--- src/rtl/slice_extend_arbiter.sv ---
// slice_extend_arbiter: two-requester round-robin bit-field extract and sign/zero extend with a registered valid/ready result
module slice_extend_arbiter #(
  parameter int WIDTH     = 8,
  parameter int OUT_WIDTH = 8,
  parameter int LSB_W     = $clog2(WIDTH),
  parameter int LEN_W     = $clog2(WIDTH) + 1
) (
  input  logic                 clk,
  input  logic                 rst_n,
  input  logic                 req0_valid,
  output logic                 req0_ready,
  input  logic [WIDTH-1:0]     req0_data,
  input  logic [LSB_W-1:0]     req0_lsb,
  input  logic [LEN_W-1:0]     req0_len,
  input  logic                 req0_signed,
  input  logic                 req1_valid,
  output logic                 req1_ready,
  input  logic [WIDTH-1:0]     req1_data,
  input  logic [LSB_W-1:0]     req1_lsb,
  input  logic [LEN_W-1:0]     req1_len,
  input  logic                 req1_signed,
  output logic                 res_valid,
  input  logic                 res_ready,
  output logic [OUT_WIDTH-1:0] res_data,
  output logic                 res_src,
  output logic                 res_err
);
  localparam int EW = (OUT_WIDTH > WIDTH + 1) ? OUT_WIDTH : WIDTH + 1;
  localparam logic [WIDTH:0] ONE = 1;
  logic ptr, can_load, gnt0, gnt1, sgn, neg, illegal;
  logic [WIDTH-1:0] data;
  logic [LSB_W-1:0] lsb;
  logic [LEN_W-1:0] len;
  logic [WIDTH:0] shifted, mask, field, top;
  logic [EW-1:0] ext;
  logic [OUT_WIDTH-1:0] next_data;
  // Grant one requester per cycle; the pointer breaks ties, readies stay low during reset
  always_comb begin
    can_load   = !res_valid || res_ready;
    gnt0       = rst_n && can_load && req0_valid && (!req1_valid || !ptr);
    gnt1       = rst_n && can_load && req1_valid && (!req0_valid || ptr);
    req0_ready = gnt0;
    req1_ready = gnt1;
  end
  // Extract the granted field at WIDTH+1 bits, then extend or truncate to OUT_WIDTH
  always_comb begin
    data      = gnt1 ? req1_data : req0_data;
    lsb       = gnt1 ? req1_lsb : req0_lsb;
    len       = gnt1 ? req1_len : req0_len;
    sgn       = gnt1 ? req1_signed : req0_signed;
    illegal   = (len == '0) || ((LEN_W+1)'(lsb) + (LEN_W+1)'(len) > (LEN_W+1)'(WIDTH));
    shifted   = {1'b0, data} >> lsb;
    mask      = (ONE << len) - ONE;
    field     = shifted & mask;
    top       = mask ^ (mask >> 1);
    neg       = sgn && |(field & top);
    ext       = EW'(field) | (neg ? ~EW'(mask) : '0);
    next_data = illegal ? '0 : OUT_WIDTH'(ext);
  end
  // Result register: load on grant, drain on consumer take, hold otherwise
  always_ff @(posedge clk or negedge rst_n) begin
    if (!rst_n) begin
      res_valid <= 1'b0;
      res_data  <= '0;
      res_src   <= 1'b0;
      res_err   <= 1'b0;
      ptr       <= 1'b0;
    end else if (gnt0 || gnt1) begin
      res_valid <= 1'b1;
      res_data  <= next_data;
      res_src   <= gnt1;
      res_err   <= illegal;
      ptr       <= gnt0;
    end else if (res_ready) begin
      res_valid <= 1'b0;
    end
  end
endmodule
--- config.mk ---
export PLATFORM = ihp-sg13g2
export DESIGN_NAME = slice_extend_arbiter
export DESIGN_NICKNAME = d
export VERILOG_FILES = /design/src/rtl/slice_extend_arbiter.sv
export SDC_FILE = /design/constraint.sdc
export NUM_CORES = 1
export LEC_CHECK = 0
export ABC_AREA = 1
export BUFFER_PORTS_ARGS = -buffer_cell sg13g2_buf_2
export CAP_MARGIN = 40
export CORE_UTILIZATION = 54
export CTS_BUF_LIST = sg13g2_buf_2 sg13g2_buf_4 sg13g2_buf_8
export CTS_CLUSTER_DIAMETER = 60
export DETAILED_ROUTE_END_ITERATION = 10
export MAX_ROUTING_LAYER = Metal4
export PLACE_DENSITY_LB_ADDON = 0.05
export SETUP_SLACK_MARGIN = 0.02
export SYNTH_ARGS = -nofsm -noshare
export SYNTH_HDL_FRONTEND = slang
export SYNTH_SLANG_ARGS = --single-unit
--- constraint.sdc ---
create_clock -name clk -period 2.6 [get_ports clk]
set_clock_uncertainty 0.15 [all_clocks]
set_input_delay 0.39 -clock clk [delete_from_list [all_inputs] [get_ports clk]]
set_output_delay 0.39 -clock clk [all_outputs]
set_load 0.02 [all_outputs]
--- ihp-sg13g2_excerpts/config.mk ---
# Excerpt of ihp-sg13g2/config.mk
# The design's config.mk overrides what is set with ?=.
export DONT_USE_CELLS += \
sg13g2_lgcp_1 \
sg13g2_sighold \
sg13g2_slgcp_1 \
sg13g2_dfrbp_2
export CORE_MARGIN ?= 17.5
export PLACE_DENSITY ?= 0.65
export MIN_ROUTING_LAYER    ?= Metal2
export MAX_ROUTING_LAYER    ?= Metal5
--- ihp-sg13g2_excerpts/tech.lef ---
# Excerpt of ihp-sg13g2/lef/sg13g2_tech.lef
LAYER Metal2
  TYPE ROUTING ;
  DIRECTION VERTICAL ;
  PITCH 0.48 ;
  WIDTH 0.20 ;
END Metal2
LAYER Metal3
  TYPE ROUTING ;
  DIRECTION HORIZONTAL ;
  PITCH 0.42 ;
  WIDTH 0.20 ;
END Metal3
LAYER Metal4
  TYPE ROUTING ;
  DIRECTION VERTICAL ;
  PITCH 0.48 ;
  WIDTH 0.20 ;
END Metal4
LAYER Metal5
  TYPE ROUTING ;
  DIRECTION HORIZONTAL ;
  PITCH 0.42 ;
  WIDTH 0.20 ;
END Metal5
# Excerpt of ihp-sg13g2/lef/sg13g2_stdcell.lef
SITE CoreSite
  CLASS CORE ;
  SIZE 0.48 BY 3.78 ;
END CoreSite
--- ihp-sg13g2_excerpts/setRC.tcl ---
# Excerpt of ihp-sg13g2/setRC.tcl
# kohm/um and pF/um, for estimates until the routed wires are extracted.
set_layer_rc -layer Metal2 -resistance 2.53519E-03 -capacitance 1.69121E-04
set_layer_rc -layer Metal3 -resistance 1.54329E-03 -capacitance 1.82832E-04
set_layer_rc -layer Metal4 -resistance 6.31424E-04 -capacitance 1.66454E-04
set_layer_rc -layer Metal5 -resistance 6.84051E-04 -capacitance 8.57431E-05
set_wire_rc -signal -resistance 2.07259E-03 -capacitance 1.73072E-04
set_wire_rc -clock -resistance 2.48603E-03 -capacitance 1.44812E-04
--- ihp-sg13g2_excerpts/cells.lib ---
/* An excerpt, not the whole library; the values are those that the flow read. It holds, for a
   selection of cell families, the type with the most instances after synthesis (run 1). It also
   covers part of the worst setup path after layout (run 1). Delay tables are given for some arcs of
   that path. The other tables are samples, cut to their first index points. Other cells, attributes
   and tables are omitted. */
/* ihp-sg13g2/lib/sg13g2_stdcell_typ_1p20V_25C.lib */
library (sg13g2_stdcell_typ_1p20V_25C) {
  delay_model : table_lookup;
  capacitive_load_unit (1,pf);
  leakage_power_unit : "1pW";
  time_unit : "1ns";
  voltage_unit : "1V";
  nom_temperature : 25;
  nom_voltage : 1.2;
  operating_conditions (sg13g2_stdcell_typ_1p20V_25C) {
    process : 1;
    temperature : 25;
    voltage : 1.2;
  }
  lu_table_template (TIMING_DELAY_7x7ds1) {
    variable_1 : input_net_transition;
    variable_2 : total_output_net_capacitance;
  }
  power_lut_template (passive_POWER_7x1ds1) {
    variable_1 : input_transition_time;
  }
  cell (sg13g2_dfrbpq_1) {
    area : 48.9888;
    cell_leakage_power : 510.516;
    pin (Q) {
      direction : "output";
      function : "IQ";
    }
    pin (CLK) {
      direction : "input";
      capacitance : 0.00276968;
      rise_capacitance : 0.00296935;
      fall_capacitance : 0.00253673;
      internal_power () {
        rise_power (passive_POWER_7x1ds1) {
          index_1 ("0.0186, 0.0966, 0.174");
          values ( \
            "0.0110468, 0.0106605, 0.0106869" \
          );
        }
      }
    }
    pin (D) {
      direction : "input";
      capacitance : 0.00141962;
      rise_capacitance : 0.00140953;
      fall_capacitance : 0.00142972;
    }
    pin (RESET_B) {
      direction : "input";
      capacitance : 0.00508666;
      rise_capacitance : 0.00509659;
      fall_capacitance : 0.00507838;
    }
    ff (IQ,IQN) {
      clear : "RESET_B'";
      clocked_on : "CLK";
      next_state : "D";
    }
  }
  cell (sg13g2_inv_1) {
    area : 5.4432;
    cell_leakage_power : 63.0032;
    pin (Y) {
      direction : "output";
      function : "!(A)";
    }
    pin (A) {
      direction : "input";
      capacitance : 0.00286745;
      rise_capacitance : 0.0029192;
      fall_capacitance : 0.00281571;
    }
  }
  cell (sg13g2_nand2_1) {
    area : 7.2576;
    cell_leakage_power : 81.2456;
    pin (Y) {
      direction : "output";
      function : "!(A*B)";
      timing () {
        related_pin : "A";
        timing_sense : negative_unate;
        timing_type : combinational;
        cell_fall (TIMING_DELAY_7x7ds1) {
          index_1 ("0.0186, 0.0966, 0.174, 0.3294, 0.6408, 1.263, 2.5074");
          index_2 ("0.001, 0.0234, 0.039, 0.0648, 0.108, 0.18, 0.3");
          values ( \
            "0.0301493, 0.124142, 0.187883, 0.29313, 0.469409, 0.762919, 1.25192", \
            "0.0529312, 0.165599, 0.230177, 0.335584, 0.511926, 0.805905, 1.2946", \
            "0.0657727, 0.201198, 0.27019, 0.377409, 0.55381, 0.84744, 1.33675", \
            "0.083334, 0.257155, 0.338092, 0.455491, 0.636576, 0.930417, 1.41947", \
            "0.108238, 0.339725, 0.442995, 0.58445, 0.789091, 1.09727, 1.58804", \
            "0.142924, 0.458353, 0.594399, 0.778627, 1.03151, 1.38982, 1.91688", \
            "0.191579, 0.617376, 0.80621, 1.05328, 1.38733, 1.84044, 2.47157" \
          );
        }
      }
    }
    pin (A) {
      direction : "input";
      capacitance : 0.00288593;
      rise_capacitance : 0.00292764;
      fall_capacitance : 0.00284422;
    }
    pin (B) {
      direction : "input";
      capacitance : 0.00297812;
      rise_capacitance : 0.00309603;
      fall_capacitance : 0.0028602;
    }
  }
  cell (sg13g2_nor2_1) {
    area : 7.2576;
    cell_leakage_power : 82.9235;
    pin (Y) {
      direction : "output";
      function : "!(A+B)";
    }
    pin (A) {
      direction : "input";
      capacitance : 0.00304068;
      rise_capacitance : 0.00301218;
      fall_capacitance : 0.00306918;
    }
    pin (B) {
      direction : "input";
      capacitance : 0.00291906;
      rise_capacitance : 0.00299277;
      fall_capacitance : 0.00284534;
    }
  }
  cell (sg13g2_nor2_2) {
    area : 10.8864;
    pin (Y) {
      direction : "output";
      function : "!(A+B)";
      timing () {
        related_pin : "B";
        timing_sense : negative_unate;
        timing_type : combinational;
        cell_rise (TIMING_DELAY_7x7ds1) {
          index_1 ("0.0186, 0.0966, 0.174, 0.3294, 0.6408, 1.263, 2.5074");
          index_2 ("0.001, 0.0234, 0.039, 0.0648, 0.108, 0.18, 0.3");
          values ( \
            "0.0310609, 0.0993172, 0.144975, 0.219761, 0.344584, 0.552478, 0.899323", \
            "0.0515849, 0.133242, 0.179925, 0.255235, 0.380412, 0.588677, 0.935714", \
            "0.062146, 0.161613, 0.212425, 0.289809, 0.415365, 0.623506, 0.970105", \
            "0.0767924, 0.204997, 0.266687, 0.354271, 0.486423, 0.696637, 1.04305", \
            "0.0960221, 0.26652, 0.346924, 0.456857, 0.612191, 0.839146, 1.19266", \
            "0.121341, 0.34647, 0.454533, 0.599503, 0.797765, 1.07213, 1.46405", \
            "0.153764, 0.45101, 0.594452, 0.790402, 1.05603, 1.41106, 1.90204" \
          );
        }
      }
    }
    pin (A) {
      direction : "input";
      capacitance : 0.00580332;
      rise_capacitance : 0.0057576;
      fall_capacitance : 0.00584904;
    }
    pin (B) {
      direction : "input";
      capacitance : 0.00560432;
      rise_capacitance : 0.00575112;
      fall_capacitance : 0.00545751;
    }
  }
  cell (sg13g2_o21ai_1) {
    area : 9.072;
    cell_leakage_power : 126.64;
    pin (Y) {
      direction : "output";
      function : "!((A1+A2)*B1)";
    }
    pin (A1) {
      direction : "input";
      capacitance : 0.00337155;
      rise_capacitance : 0.00346418;
      fall_capacitance : 0.00327892;
    }
    pin (A2) {
      direction : "input";
      capacitance : 0.0033406;
      rise_capacitance : 0.00352754;
      fall_capacitance : 0.00315366;
    }
    pin (B1) {
      direction : "input";
      capacitance : 0.00320963;
      rise_capacitance : 0.00329962;
      fall_capacitance : 0.00311964;
    }
  }
}
# ---- Cells and area after synthesis (run 1), for the excerpt's cell types
# cell_type count total_area_um2
set synth_cell_usage {}
lappend synth_cell_usage {nand2_1 71 515.3}
lappend synth_cell_usage {inv_1 20 108.9}
lappend synth_cell_usage {nor2_1 15 108.9}
lappend synth_cell_usage {dfrbpq_1 12 587.9}
lappend synth_cell_usage {o21ai_1 10 90.7}
lappend synth_cell_usage {nor2_2 1 10.9}
lappend synth_cell_usage {{other types (17)} 87 867.2}
lappend synth_cell_usage {{all cells} 216 2289.7}

# ---- Worst setup path after layout (run 1), arc by arc
# Loads are pin plus wire capacitance. Wire resistance can move a delay away from a plain table lookup.
dict set report layout_launch {
  path_type {input port to flip-flop}
  port_arrival_ns 0.3900
}
# cell_type arc edge_in_out input_wire_delay_ns input_transition_ns output_load_pF cell_delay_ns t_out_ns
set layout_path_arcs {}
lappend layout_path_arcs {buf_2 {A -> X} {rise -> rise} 0.0000 0.0001 0.0303 0.0916 0.4817}
lappend layout_path_arcs {inv_1 {A -> Y} {rise -> fall} 0.0004 0.0704 0.0063 0.0493 0.5314}
lappend layout_path_arcs {a21oi_2 {B1 -> Y} {fall -> rise} 0.0000 0.0340 0.0334 0.1431 0.6745}
lappend layout_path_arcs {nand2_2 {A -> Y} {rise -> fall} 0.0006 0.1593 0.0211 0.1197 0.7949}
lappend layout_path_arcs {buf_1 {A -> X} {fall -> fall} 0.0002 0.0943 0.0268 0.1486 0.9436}
lappend layout_path_arcs {buf_1 {A -> X} {fall -> fall} 0.0002 0.0892 0.0145 0.1165 1.0602}
lappend layout_path_arcs {o21ai_1 {A2 -> Y} {fall -> rise} 0.0001 0.0545 0.0264 0.2537 1.3140}
lappend layout_path_arcs {a21oi_2 {A2 -> Y} {rise -> fall} 0.0002 0.2846 0.0154 0.1484 1.4627}
lappend layout_path_arcs {nor2_2 {B -> Y} {fall -> rise} 0.0001 0.0912 0.0079 0.0750 1.5378}
lappend layout_path_arcs {nand3b_1 {B -> Y} {rise -> fall} 0.0001 0.0606 0.0082 0.1145 1.6524}
lappend layout_path_arcs {o21ai_1 {A1 -> Y} {fall -> rise} 0.0000 0.0934 0.0041 0.1165 1.7689}
lappend layout_path_arcs {nor2_1 {B -> Y} {rise -> fall} 0.0000 0.0807 0.0069 0.0578 1.8268}
lappend layout_path_arcs {nand2_2 {B -> Y} {fall -> rise} 0.0001 0.0390 0.0216 0.0626 1.8895}
lappend layout_path_arcs {nand2_1 {A -> Y} {rise -> fall} 0.0002 0.0581 0.0077 0.0725 1.9621}
lappend layout_path_arcs {nand2_1 {A -> Y} {fall -> rise} 0.0001 0.0640 0.0040 0.0451 2.0073}
lappend layout_path_arcs {nand3_1 {A -> Y} {rise -> fall} 0.0000 0.0347 0.0036 0.0654 2.0727}
lappend layout_path_arcs {nand2_1 {A -> Y} {fall -> rise} 0.0000 0.0674 0.0021 0.0398 2.1125}
dict set report layout_capture {
  arrival_time_ns 2.1125
  required_ns 2.5096
  path_slack_ns 0.3970
}

==> results.sh, run 1 <==
export IMPL_fp_dieW_um=100
export IMPL_grt_start_max_net_pins=9
export IMPL_maxSlewViolCount=0
export IMPL_place_ws_ns=0.232
export IMPL_fanout_violations=0
export IMPL_powerDensity_nw_per_um2=238
export IMPL_synthToLayoutAreaGrowth_pct=22.4
export IMPL_io_pins=50
export IMPL_initial_utilization_pct=58.4
export IMPL_irDropWorstVdd_mv=1.78
export IMPL_synth_warnings=1
export IMPL_finalWorstSetupSlack_ns=0.397
export IMPL_crit_family="compound AO/OA/AOI/OAI gates"
export IMPL_whs_ns=0.150
export IMPL_die_area_um2=10000
export IMPL_swShare_pct=33.6
export IMPL_critPathRequiredTime_ns=2.51
export IMPL_dpl_cell_count=272
export IMPL_wirelength_mm=4.96
export IMPL_status="complete, no violations"
export IMPL_period_share_pct=84.7
export IMPL_synth_simple_gate_area_share_pct=56.8
export IMPL_viasPerCell=5.36
export IMPL_worst_setup_path_type="input port to flip-flop"
export IMPL_rsz0062_at_grt="no"
export IMPL_final_common_cell="nand2_1"
export IMPL_total_power_mw=0.667
export IMPL_clk_pin_slew_ns=0.06
export IMPL_cts_setup_buffers=0
export IMPL_port_buffers=49
export IMPL_leakage_nw=77.9
export IMPL_insertion_delay_ns=0.17
export IMPL_final_util_pct=71.5
export IMPL_cts_sinks=12
export IMPL_crit_path_end_kind="flip-flop"
export IMPL_netlist_cell_type_count=23
export IMPL_dp_hpwl_mm=4.25
export IMPL_grt_overflow_total=0
export IMPL_route_detailed_drc=0
export IMPL_seqPwrFrac_pct=48.5
export IMPL_hold_viol=0
export IMPL_slowest_stage="o21ai_1"
export IMPL_syn_nets=253
export IMPL_grt_pass1_wl_mm=8.27
export IMPL_ys_seq_elements=12
export IMPL_drive_above_1_share_pct=22.5
export IMPL_synthCells=216
export IMPL_ys_seq_area_share_pct=25.7
export IMPL_synthMuxAreaShare_pct=0.792
export IMPL_netlist_area_um2=2290
export IMPL_startpoint_type="input port"
export IMPL_max_freq_mhz=454
export IMPL_critPathMaxFanout=7
export IMPL_hold_buffers=0
export IMPL_worst_pin_slew_ns=0.290
export IMPL_place_congestion=0.633
export IMPL_rows=16
export IMPL_first_global_vias=1528
export IMPL_power_switching_mw=0.224
export IMPL_worstPathArrival_ns=2.11
export IMPL_setup_viol=0
export IMPL_max_stage_delay_ns=0.25
export IMPL_hold_class="flip-flop to flip-flop"
export IMPL_synth_compound_area_share_pct=9.98
export IMPL_cp_common_cell="nand2_1"
export IMPL_p_comb_share_pct=42.7
export IMPL_design_area_um2=2800
export IMPL_maxCapViolations=0
export IMPL_antenna_found_initial=0
export IMPL_cts_repair_resized=0
export IMPL_post_route_min_period_ns=2.20
export IMPL_placed_area_um2=2780
export IMPL_core_um2=3920
export IMPL_synth_comb_area_leader="simple AND/OR/NAND/NOR gates"
export IMPL_grt_util_all_layers_pct=10.3
export IMPL_slew_headroom_pct=88.4
export IMPL_clk_root_buffer_cell="buf_2"
export IMPL_drt_iter0_drc=40
export IMPL_antennaDiodeCount=0
export IMPL_vias=1473
export IMPL_worst_path_buf_inv=4
export IMPL_cts_buffers=3
export IMPL_cts_tree="done"
export IMPL_drt_first_pass_iters=4
export IMPL_synth_area_per_cell_um2=10.6
export IMPL_worstPathCellList="buf_2, inv_1, a21oi_2, nand2_2, buf_1, buf_1, o21ai_1, a21oi_2, nor2_2, nand3b_1, o21ai_1, nor2_1, nand2_2, nand2_1, nand2_1, nand3_1, nand2_1"
export IMPL_synth_xor_area_share_pct=0
export IMPL_die_h_um=100
export IMPL_internal_power_mw=0.443
export IMPL_layout_common_cells="nand2_1, buf_2, nand3_1"
export IMPL_wl_per_cell_um=18.0
export IMPL_ant_nets=0
export IMPL_cts_buffer_depth=2
export IMPL_p_clk_share_pct=8.8
export IMPL_final_cell_count_no_fill=275
export IMPL_tapCellCount=0
export IMPL_r2r_setup_slack_ns=0.53
export IMPL_fin_nets=314
export IMPL_htree_levels=1
export IMPL_fin_tns_setup_ns=0
## power groups by stage
stage | registers (mW) | clock network [mW] | logic, mW
floorplan | 0.350 | 0 | 0.168
global placement | 0.327 | 0 | 0.283
detailed placement | 0.328 | 0 | 0.285
CTS | 0.324 | 0.0588 | 0.286
global route | 0.328 | 0.0645 | 0.323
finish | 0.323 | 0.0586 | 0.285
## worst min-delay path: stages, from the launching register on
cell and delay (ns):
dfrbpq_1 0.19, nand2_1 0.04, nand2_1 0.04
## per-layer routing
metal | share of wire, % | global-route usage, % | routed length (µm)
Metal2 | 55 | 19.4 | 2730
Metal3 | 44 | 11.1 | 2200
Metal4 | 0.42 | 0 | 21
Metal5 | 0 | - | 0
## kinds of logic (layout without fill, tap and decap cells)
logic type             after synthesis  in the layout
DFF                                 12             12
AOI/OAI and AO/OA                   22             22
muxes                                1              1
and+or+nand+nor                    156            156
buffers and inverters               25             84
## synth_stat cells
library cell | number | area [µm²]
nand2_1 | 71 | 515
nand3_1 | 35 | 318
inv_1 | 20 | 109
nand2b_1 | 15 | 136
nor2_1 | 15 | 109
dfrbpq_1 | 12 | 588
o21ai_1 | 10 | 90.7
nand3b_1 | 8 | 102
a21oi_1 | 5 | 45.4
nand2_2 | 5 | 54.4
a21o_1 | 3 | 38.1
a21oi_2 | 3 | 43.5
buf_1 | 2 | 14.5
nor2b_1 | 2 | 18.1
nor3_1 | 2 | 18.1
a22oi_1 | 1 | 10.8
and2_1 | 1 | 9.07
buf_2 | 1 | 9.07
buf_4 | 1 | 14.5
inv_2 | 1 | 7.26
mux2_1 | 1 | 18.1
nand4_1 | 1 | 10.9
nor2_2 | 1 | 10.9
## sequential cells by signal (all words and copies together), names as in the netlist
register / flops
res_src: 1
res_valid: 1
res_err: 1
ptr: 1
res_data: 8
## final timing paths
check,from,endpoint,cells past startpoint
max in group asynchronous,rst_n,res_data[1],2
worst max register to register,res_valid,res_data[3],15
min in group asynchronous,rst_n,res_data[0],1
worst min-delay path,res_data[2],res_data[2],2
worst min register to register,res_data[2],res_data[2],2
worst max-delay path,rst_n,res_data[3],17
## final cells by class
cell class              instances  area (µm²)
multi-input cells             179        1550
fillers                       236        1120
flip-flops and latches         12         588
repair buffers                 60         524
inverters                      21         116
clock buffers                   3        27.2
(Power assumes the default switching activity.)
==> run 2: changes to the inputs <==
--- a/config.mk
+++ b/config.mk
@@ -5,10 +5,10 @@
 export SDC_FILE = /design/constraint.sdc
 export NUM_CORES = 1
 export LEC_CHECK = 0
-export ABC_AREA = 1
+export ABC_AREA = 0
 export BUFFER_PORTS_ARGS = -buffer_cell sg13g2_buf_2
 export CAP_MARGIN = 40
-export CORE_UTILIZATION = 54
+export CORE_UTILIZATION = 55
 export CTS_BUF_LIST = sg13g2_buf_2 sg13g2_buf_4 sg13g2_buf_8
 export CTS_CLUSTER_DIAMETER = 60
 export DETAILED_ROUTE_END_ITERATION = 10
==> constraint.sdc (replaced) <==
create_clock -name clk -period 2.2 [get_ports clk]
set_clock_uncertainty 0.15 [all_clocks]
set_input_delay 0.33 -clock clk [delete_from_list [all_inputs] [get_ports clk]]
set_output_delay 0.33 -clock clk [all_outputs]
set_load 0.02 [all_outputs]
==> run 2 against run 1 <==
Synthesized cell count grew 3.7%. Power increased by 3.4%. Sequential share of layout area decreased by 4.1 points. Worst setup slack worse by 0.11 ns. Area after synthesis rose by 31%. Via count grew 23%. First-iteration DRC count grew to 2.6 times the previous value. Critical endpoint is now res_data[1]. Largest cell class unchanged.
==> results.sh, run 2 <==
export IMPL_status="complete, no violations"
export IMPL_initial_utilization_pct=56.8
export IMPL_slew_headroom_pct=90.7
export IMPL_regMostFlops="res_data"
export IMPL_synth_area_top_cells="dfrbpq_1, mux2_1, o21ai_1"
export IMPL_r2r_setup_slack_ns=0.32
export IMPL_grt_pass1_wl_mm=11.1
export IMPL_fin_tns_setup_ns=0
export IMPL_first_global_vias=1832
export IMPL_io_pins=50
export IMPL_maxSlewViolCount=0
export IMPL_antenna_found_initial=0
export IMPL_die_h_um=109
export IMPL_crit_path_start="res_ready"
export IMPL_drt_first_pass_iters=4
export IMPL_grt_overflow_total=0
export IMPL_cts_sinks=12
export IMPL_irDropWorstVdd_mv=1.24
export IMPL_endpoint="res_data[1]"
export IMPL_vias=1811
export IMPL_ant_nets=0
export IMPL_critPathMaxFanout=8
export IMPL_place_congestion=0.641
export IMPL_wl_per_cell_um=23.8
export IMPL_synthToLayoutAreaGrowth_pct=16.5
export IMPL_antennaDiodeCount=0
export IMPL_synth_area_per_cell_um2=13.4
export IMPL_route_detailed_drc=0
export IMPL_drive_above_1_share_pct=23.6
export IMPL_cts_buffers=3
export IMPL_netlist_area_um2=2990
export IMPL_rr_worst_depth=11
export IMPL_clk_root_buffer_cell="buf_4"
export IMPL_cts_tree="done"
export IMPL_ys_seq_area_share_pct=19.6
export IMPL_viasPerCell=6.38
export IMPL_ys_flop_type="dfrbpq_1"
export IMPL_ys_seq_elements=12
export IMPL_htree_levels=1
export IMPL_hold_viol=0
export IMPL_leakage_nw=127
export IMPL_fin_nets=323
export IMPL_period_share_pct=87.1
export IMPL_worstPathArrival_ns=1.82
export IMPL_netlist_cell_type_count=34
export IMPL_worst_pin_slew_ns=0.232
export IMPL_synth_most_common_cell="mux2_1"
export IMPL_hold_class="flip-flop to flip-flop"
export IMPL_powerDensity_nw_per_um2=198
export IMPL_hold_buffers=0
export IMPL_r2r_end="res_data[1]"
export IMPL_rsz0062_at_grt="no"
export IMPL_critPathRequiredTime_ns=2.10
export IMPL_synthCells=224
export IMPL_startpoint_type="input port"
export IMPL_largest_reg_flops=8
export IMPL_wirelength_mm=6.76
export IMPL_core_um2=5270
export IMPL_synth_top_area_share_pct=19.6
export IMPL_syn_nets=261
export IMPL_layout_common_cells="buf_2, mux2_1, o21ai_1"
export IMPL_fp_dieW_um=109
export IMPL_cts_repair_resized=0
export IMPL_setup_viol=0
export IMPL_synthTopCellsByCount="mux2_1, o21ai_1, a21oi_1, nor2b_1, nand2_1"
export IMPL_post_route_min_period_ns=1.92
export IMPL_final_common_cell="buf_2"
export IMPL_die_area_um2=11800
export IMPL_total_power_mw=0.690
export IMPL_synth_top_area_cell="dfrbpq_1"
export IMPL_grt_start_max_net_pins=9
export IMPL_worst_setup_path_type="input port to flip-flop"
export IMPL_cts_buffer_depth=2
export IMPL_tapCellCount=0
export IMPL_crit_path_end_kind="flip-flop"
export IMPL_port_buffers=49
export IMPL_cts_setup_buffers=0
export IMPL_clk_pin_slew_ns=0.04
export IMPL_drt_iter0_drc=105
export IMPL_insertion_delay_ns=0.17
export IMPL_rows=19
export IMPL_fanout_violations=0
export IMPL_dp_hpwl_mm=5.87
export IMPL_maxCapViolations=0
export IMPL_grt_util_all_layers_pct=11.1
export IMPL_max_freq_mhz=522
export IMPL_crit_reg2reg_launch="ptr"
export IMPL_synth_warnings=1
==> run 2: cell count changes after synthesis, moves of 7 or more <==
cell	before	now
and2_1	1	11
nor2b_1	2	14
mux2_1	1	29
a22oi_1	1	12
nand2b_1	15	4
o21ai_1	10	25
nand3_1	35	10
nand2_1	71	13
a21oi_1	5	15
inv_1	20	8
nor2_1	15	7
nand3b_1	8	1
==> run 2: layer usage <==
metal / up-vias / routed length (µm) / GRT usage (%) / share of wire [%]
Metal4: 0 / 154 / 0 / 2.3
Metal1: 948 / - / - / -
Metal5: - / 0 / - / 0
Metal2: 827 / 3590 / 21.0 / 53
Metal3: 36 / 3020 / 11.9 / 45
==> run 2: worst max-delay path, cell delays in order <==
cell      delay [ns]
buf_2           0.05
nand2b_2        0.09
nand4_1         0.16
buf_8           0.13
inv_4           0.05
buf_1           0.16
or3_1           0.15
a21oi_1         0.09
a221oi_1        0.18
nand4_1         0.18
nand3_1         0.15
o21ai_1         0.08
==> run 2: worst min-delay path by stage <==
stage | startpoint | end | depth (start not counted)
floorplan | ptr | ptr | 1
global placement | res_err | res_err | 2
detailed placement | res_err | res_err | 2
CTS | res_err | res_err | 2
global route | res_err | res_err | 2
finish | res_err | res_err | 2
==> run 2: logic make-up after synthesis <==
group | after synthesis | share of synthesized area, %
AO/OA/AOI/OAI | 58 | 19.3
XOR/XNOR | 1 | 0.485
buffers and inverters | 25 | 8.18
flip-flops | 12 | 19.6
multiplexers | 37 | 24.1
AND/OR/NAND/NOR | 91 | 28.3
==> run 2: cell type report <==
cell class / instances / area [µm²]
multi-input cells: 187 / 2160
fillers: 308 / 1790
repair buffers: 73 / 640
flip-flops and latches: 12 / 588
inverters: 9 / 54.4
clock buffers: 3 / 43.5
==> run 2: per-stage QoR <==
stage	utilization [%]	setup slack, ns	area, µm²	hold WS (ns)	instances
after global routing	66.1	0.128	3490	0.167	284
final	66.1	0.285	3490	0.145	284
after CTS	66.1	0.300	3490	0.149	284
after global placement	65.3	0.134	3440	0.131	281
after floorplan	-	0.448	2990	0.150	224
after detailed placement	65.3	0.124	3440	0.137	281
==> run 2: where the power goes <==
group / switching, mW / internal [mW]
clock: 0.0405 / 0.0500
combinational: 0.136 / 0.127
sequential: 0.00870 / 0.328
total: 0.185 / 0.505
==> run 3: changes to the inputs <==
--- a/config.mk
+++ b/config.mk
@@ -8,7 +8,7 @@
 export ABC_AREA = 0
 export BUFFER_PORTS_ARGS = -buffer_cell sg13g2_buf_2
 export CAP_MARGIN = 40
-export CORE_UTILIZATION = 55
+export CORE_UTILIZATION = 56
 export CTS_BUF_LIST = sg13g2_buf_2 sg13g2_buf_4 sg13g2_buf_8
 export CTS_CLUSTER_DIAMETER = 60
 export DETAILED_ROUTE_END_ITERATION = 10
==> run 3 against run 2 <==
Clock power grew 2%. Die area shrank 1.2%. Maximum frequency shrank 2.4%. Global-route usage grew 0.23 points. Power grew 0.20%. Routed wire length grew 2.8%. Critical path depth shrank 1. Non-clock buffer count shrank 1. Core utilization grew 4.3 points. Sequential power is essentially flat. Worst setup slack lost 0.048 ns. Flip-flop and latch count is the same. Critical path type unchanged. Largest cell class unchanged. Largest power group unchanged. Highest routed layer unchanged.
==> results.sh, run 3 (same netlist as run 2, synthesis figures left out) <==
export IMPL_max_freq_mhz=510
export IMPL_fanout_violations=0
export IMPL_hold_buffers=0
export IMPL_clk_pin_slew_ns=0.04
export IMPL_grt_overflow_total=0
export IMPL_r2r_end="res_data[1]"
export IMPL_max_stage_delay_ns=0.25
export IMPL_period_share_pct=89.2
export IMPL_irDropWorstVdd_mv=2.40
export IMPL_cts_buffer_depth=2
export IMPL_metal3_length_mm=3.20
export IMPL_hold_class="flip-flop to flip-flop"
export IMPL_fp_dieW_um=108
export IMPL_tapCellCount=0
export IMPL_antennaDiodeCount=0
export IMPL_min_path_cells=2
export IMPL_grt_util_all_layers_pct=11.3
export IMPL_dr_wl_metal4_um=301
export IMPL_critPathMaxFanout=8
export IMPL_total_power_mw=0.691
export IMPL_status="complete, no violations"
export IMPL_cts_buffers=3
export IMPL_crit_path_end_kind="flip-flop"
export IMPL_antenna_found_initial=0
export IMPL_wl_per_cell_um=24.5
export IMPL_worst_path_buf_inv=3
export IMPL_dpl_cell_count=280
export IMPL_fin_tns_setup_ns=0
export IMPL_crit_reg2reg_launch="ptr"
export IMPL_drt_iter0_drc=145
export IMPL_hold_end="res_err"
export IMPL_worst_pin_slew_ns=0.257
export IMPL_worstPathArrival_ns=1.86
export IMPL_core_um2=4930
export IMPL_hold_viol=0
export IMPL_maxSlewViolCount=0
export IMPL_hp_start="res_err"
export IMPL_cts_repair_resized=0
export IMPL_setup_viol=0
export IMPL_cts_tree="done"
export IMPL_final_common_cell="buf_2"
export IMPL_drive_above_1_share_pct=22.6
export IMPL_grt_pass1_wl_mm=11.3
export IMPL_post_route_min_period_ns=1.96
export IMPL_io_pins=50
export IMPL_final_cell_count_no_fill=283
export IMPL_cts_setup_buffers=0
export IMPL_regMostFlops="res_data"
export IMPL_wirelength_mm=6.95
export IMPL_initial_utilization_pct=60.7
export IMPL_layout_common_cells="buf_2, mux2_1, o21ai_1"
export IMPL_cts_sinks=12
export IMPL_htree_levels=1
export IMPL_place_ws_ns=0.100
export IMPL_leakage_nw=107
export IMPL_wirelength_metal2_mm=3.45
export IMPL_cp_common_cell="nand4_1"
export IMPL_port_buffers=49
export IMPL_dp_hpwl_mm=5.83
export IMPL_ant_nets=0
export IMPL_critPathRequiredTime_ns=2.10
export IMPL_insertion_delay_ns=0.17
export IMPL_route_detailed_drc=0
export IMPL_worstPathCellList="buf_2, nand2b_2, nand4_1, inv_4, buf_1, mux2_1, a221oi_1, or2_1, nand4_1, nand3_1, o21ai_1"
export IMPL_maxCapViolations=0
export IMPL_synthToLayoutAreaGrowth_pct=16.1
export IMPL_drt_first_pass_iters=4
export IMPL_viasPerCell=6.61
export IMPL_crit_family="simple AND/OR/NAND/NOR gates"
export IMPL_powerDensity_nw_per_um2=199
export IMPL_rr_worst_depth=10
export IMPL_rsz0062_at_grt="no"
export IMPL_clk_root_buffer_cell="buf_4"
export IMPL_largest_reg_flops=8
export IMPL_r2r_setup_slack_ns=0.27
export IMPL_startpoint_type="input port"
export IMPL_die_area_um2=11700
export IMPL_die_h_um=108
export IMPL_slowest_stage="nand4_1"
export IMPL_fin_nets=322
export IMPL_worst_setup_path_type="input port to flip-flop"
export IMPL_grt_start_max_net_pins=9
export IMPL_first_global_vias=1935
export IMPL_slew_headroom_pct=89.7
export IMPL_rows=18
export IMPL_place_congestion=0.674
export IMPL_finalWorstSetupSlack_ns=0.237
export IMPL_vias=1872
[run 3: cell count changes in the layout (fill, tap and decap cells not counted), sizes merged]
| cell | before | now |
|---|---|---|
| buf | 76 | 75 |
[run 3: per-stage QoR]
| stage | util [%] | instance area (µm²) | hold slack [ns] |
|---|---|---|---|
| floorplan | - | 2990 | 0.150 |
| global placement | 69.6 | 3430 | 0.138 |
| detailed placement | 69.6 | 3430 | 0.143 |
| CTS | 70.5 | 3470 | 0.155 |
| global route | 70.5 | 3470 | 0.172 |
| finish | 70.5 | 3470 | 0.148 |
[run 3: layout make-up]
cell class / count / area [µm²]
multi-input cells: 187 / 2160
fillers: 275 / 1460
repair buffers: 72 / 628
flip-flops and latches: 12 / 588
inverters: 9 / 54.4
clock buffers: 3 / 43.5
[run 3: power by group]
group | switching (mW) | internal, mW
clock network | 0.0423 | 0.0501
registers | 0.00858 | 0.328
logic | 0.137 | 0.125
[run 3: worst reg2reg max path: stages, from the launching register on]
cell,delay [ns]
dfrbpq_1,0.20
nand2b_1,0.08
nand4_1,0.25
inv_4,0.09
buf_1,0.18
mux2_1,0.20
a221oi_1,0.15
or2_1,0.11
nand4_1,0.15
nand3_1,0.16
o21ai_1,0.09
[run 3: how the worst max path moves through the flow]
| stage | start | endpoint | slack (ns) | cells after the start |
|---|---|---|---|---|
| 5_1_grt | res_ready | res_data[1] | 0.13 | 11 |
| 3_5_place_dp | res_ready | res_data[1] | 0.10 | 11 |
| 4_1_cts | res_ready | res_data[1] | 0.27 | 11 |
| 6_report | res_ready | res_data[1] | 0.24 | 11 |
| 2_1_floorplan | res_ready | res_data[6] | 0.45 | 10 |
| 3_3_place_gp | res_ready | res_data[1] | 0.14 | 11 |
[run 3: metal layers]
metal / share of wire, % / GRT usage (%) / vias to the layer above
Metal5: 0 / - / -
Metal4: 4.3 / 0.443 / 0
Metal3: 46 / 13.2 / 55
Metal2: 50 / 19.6 / 873
Metal1: - / - / 944
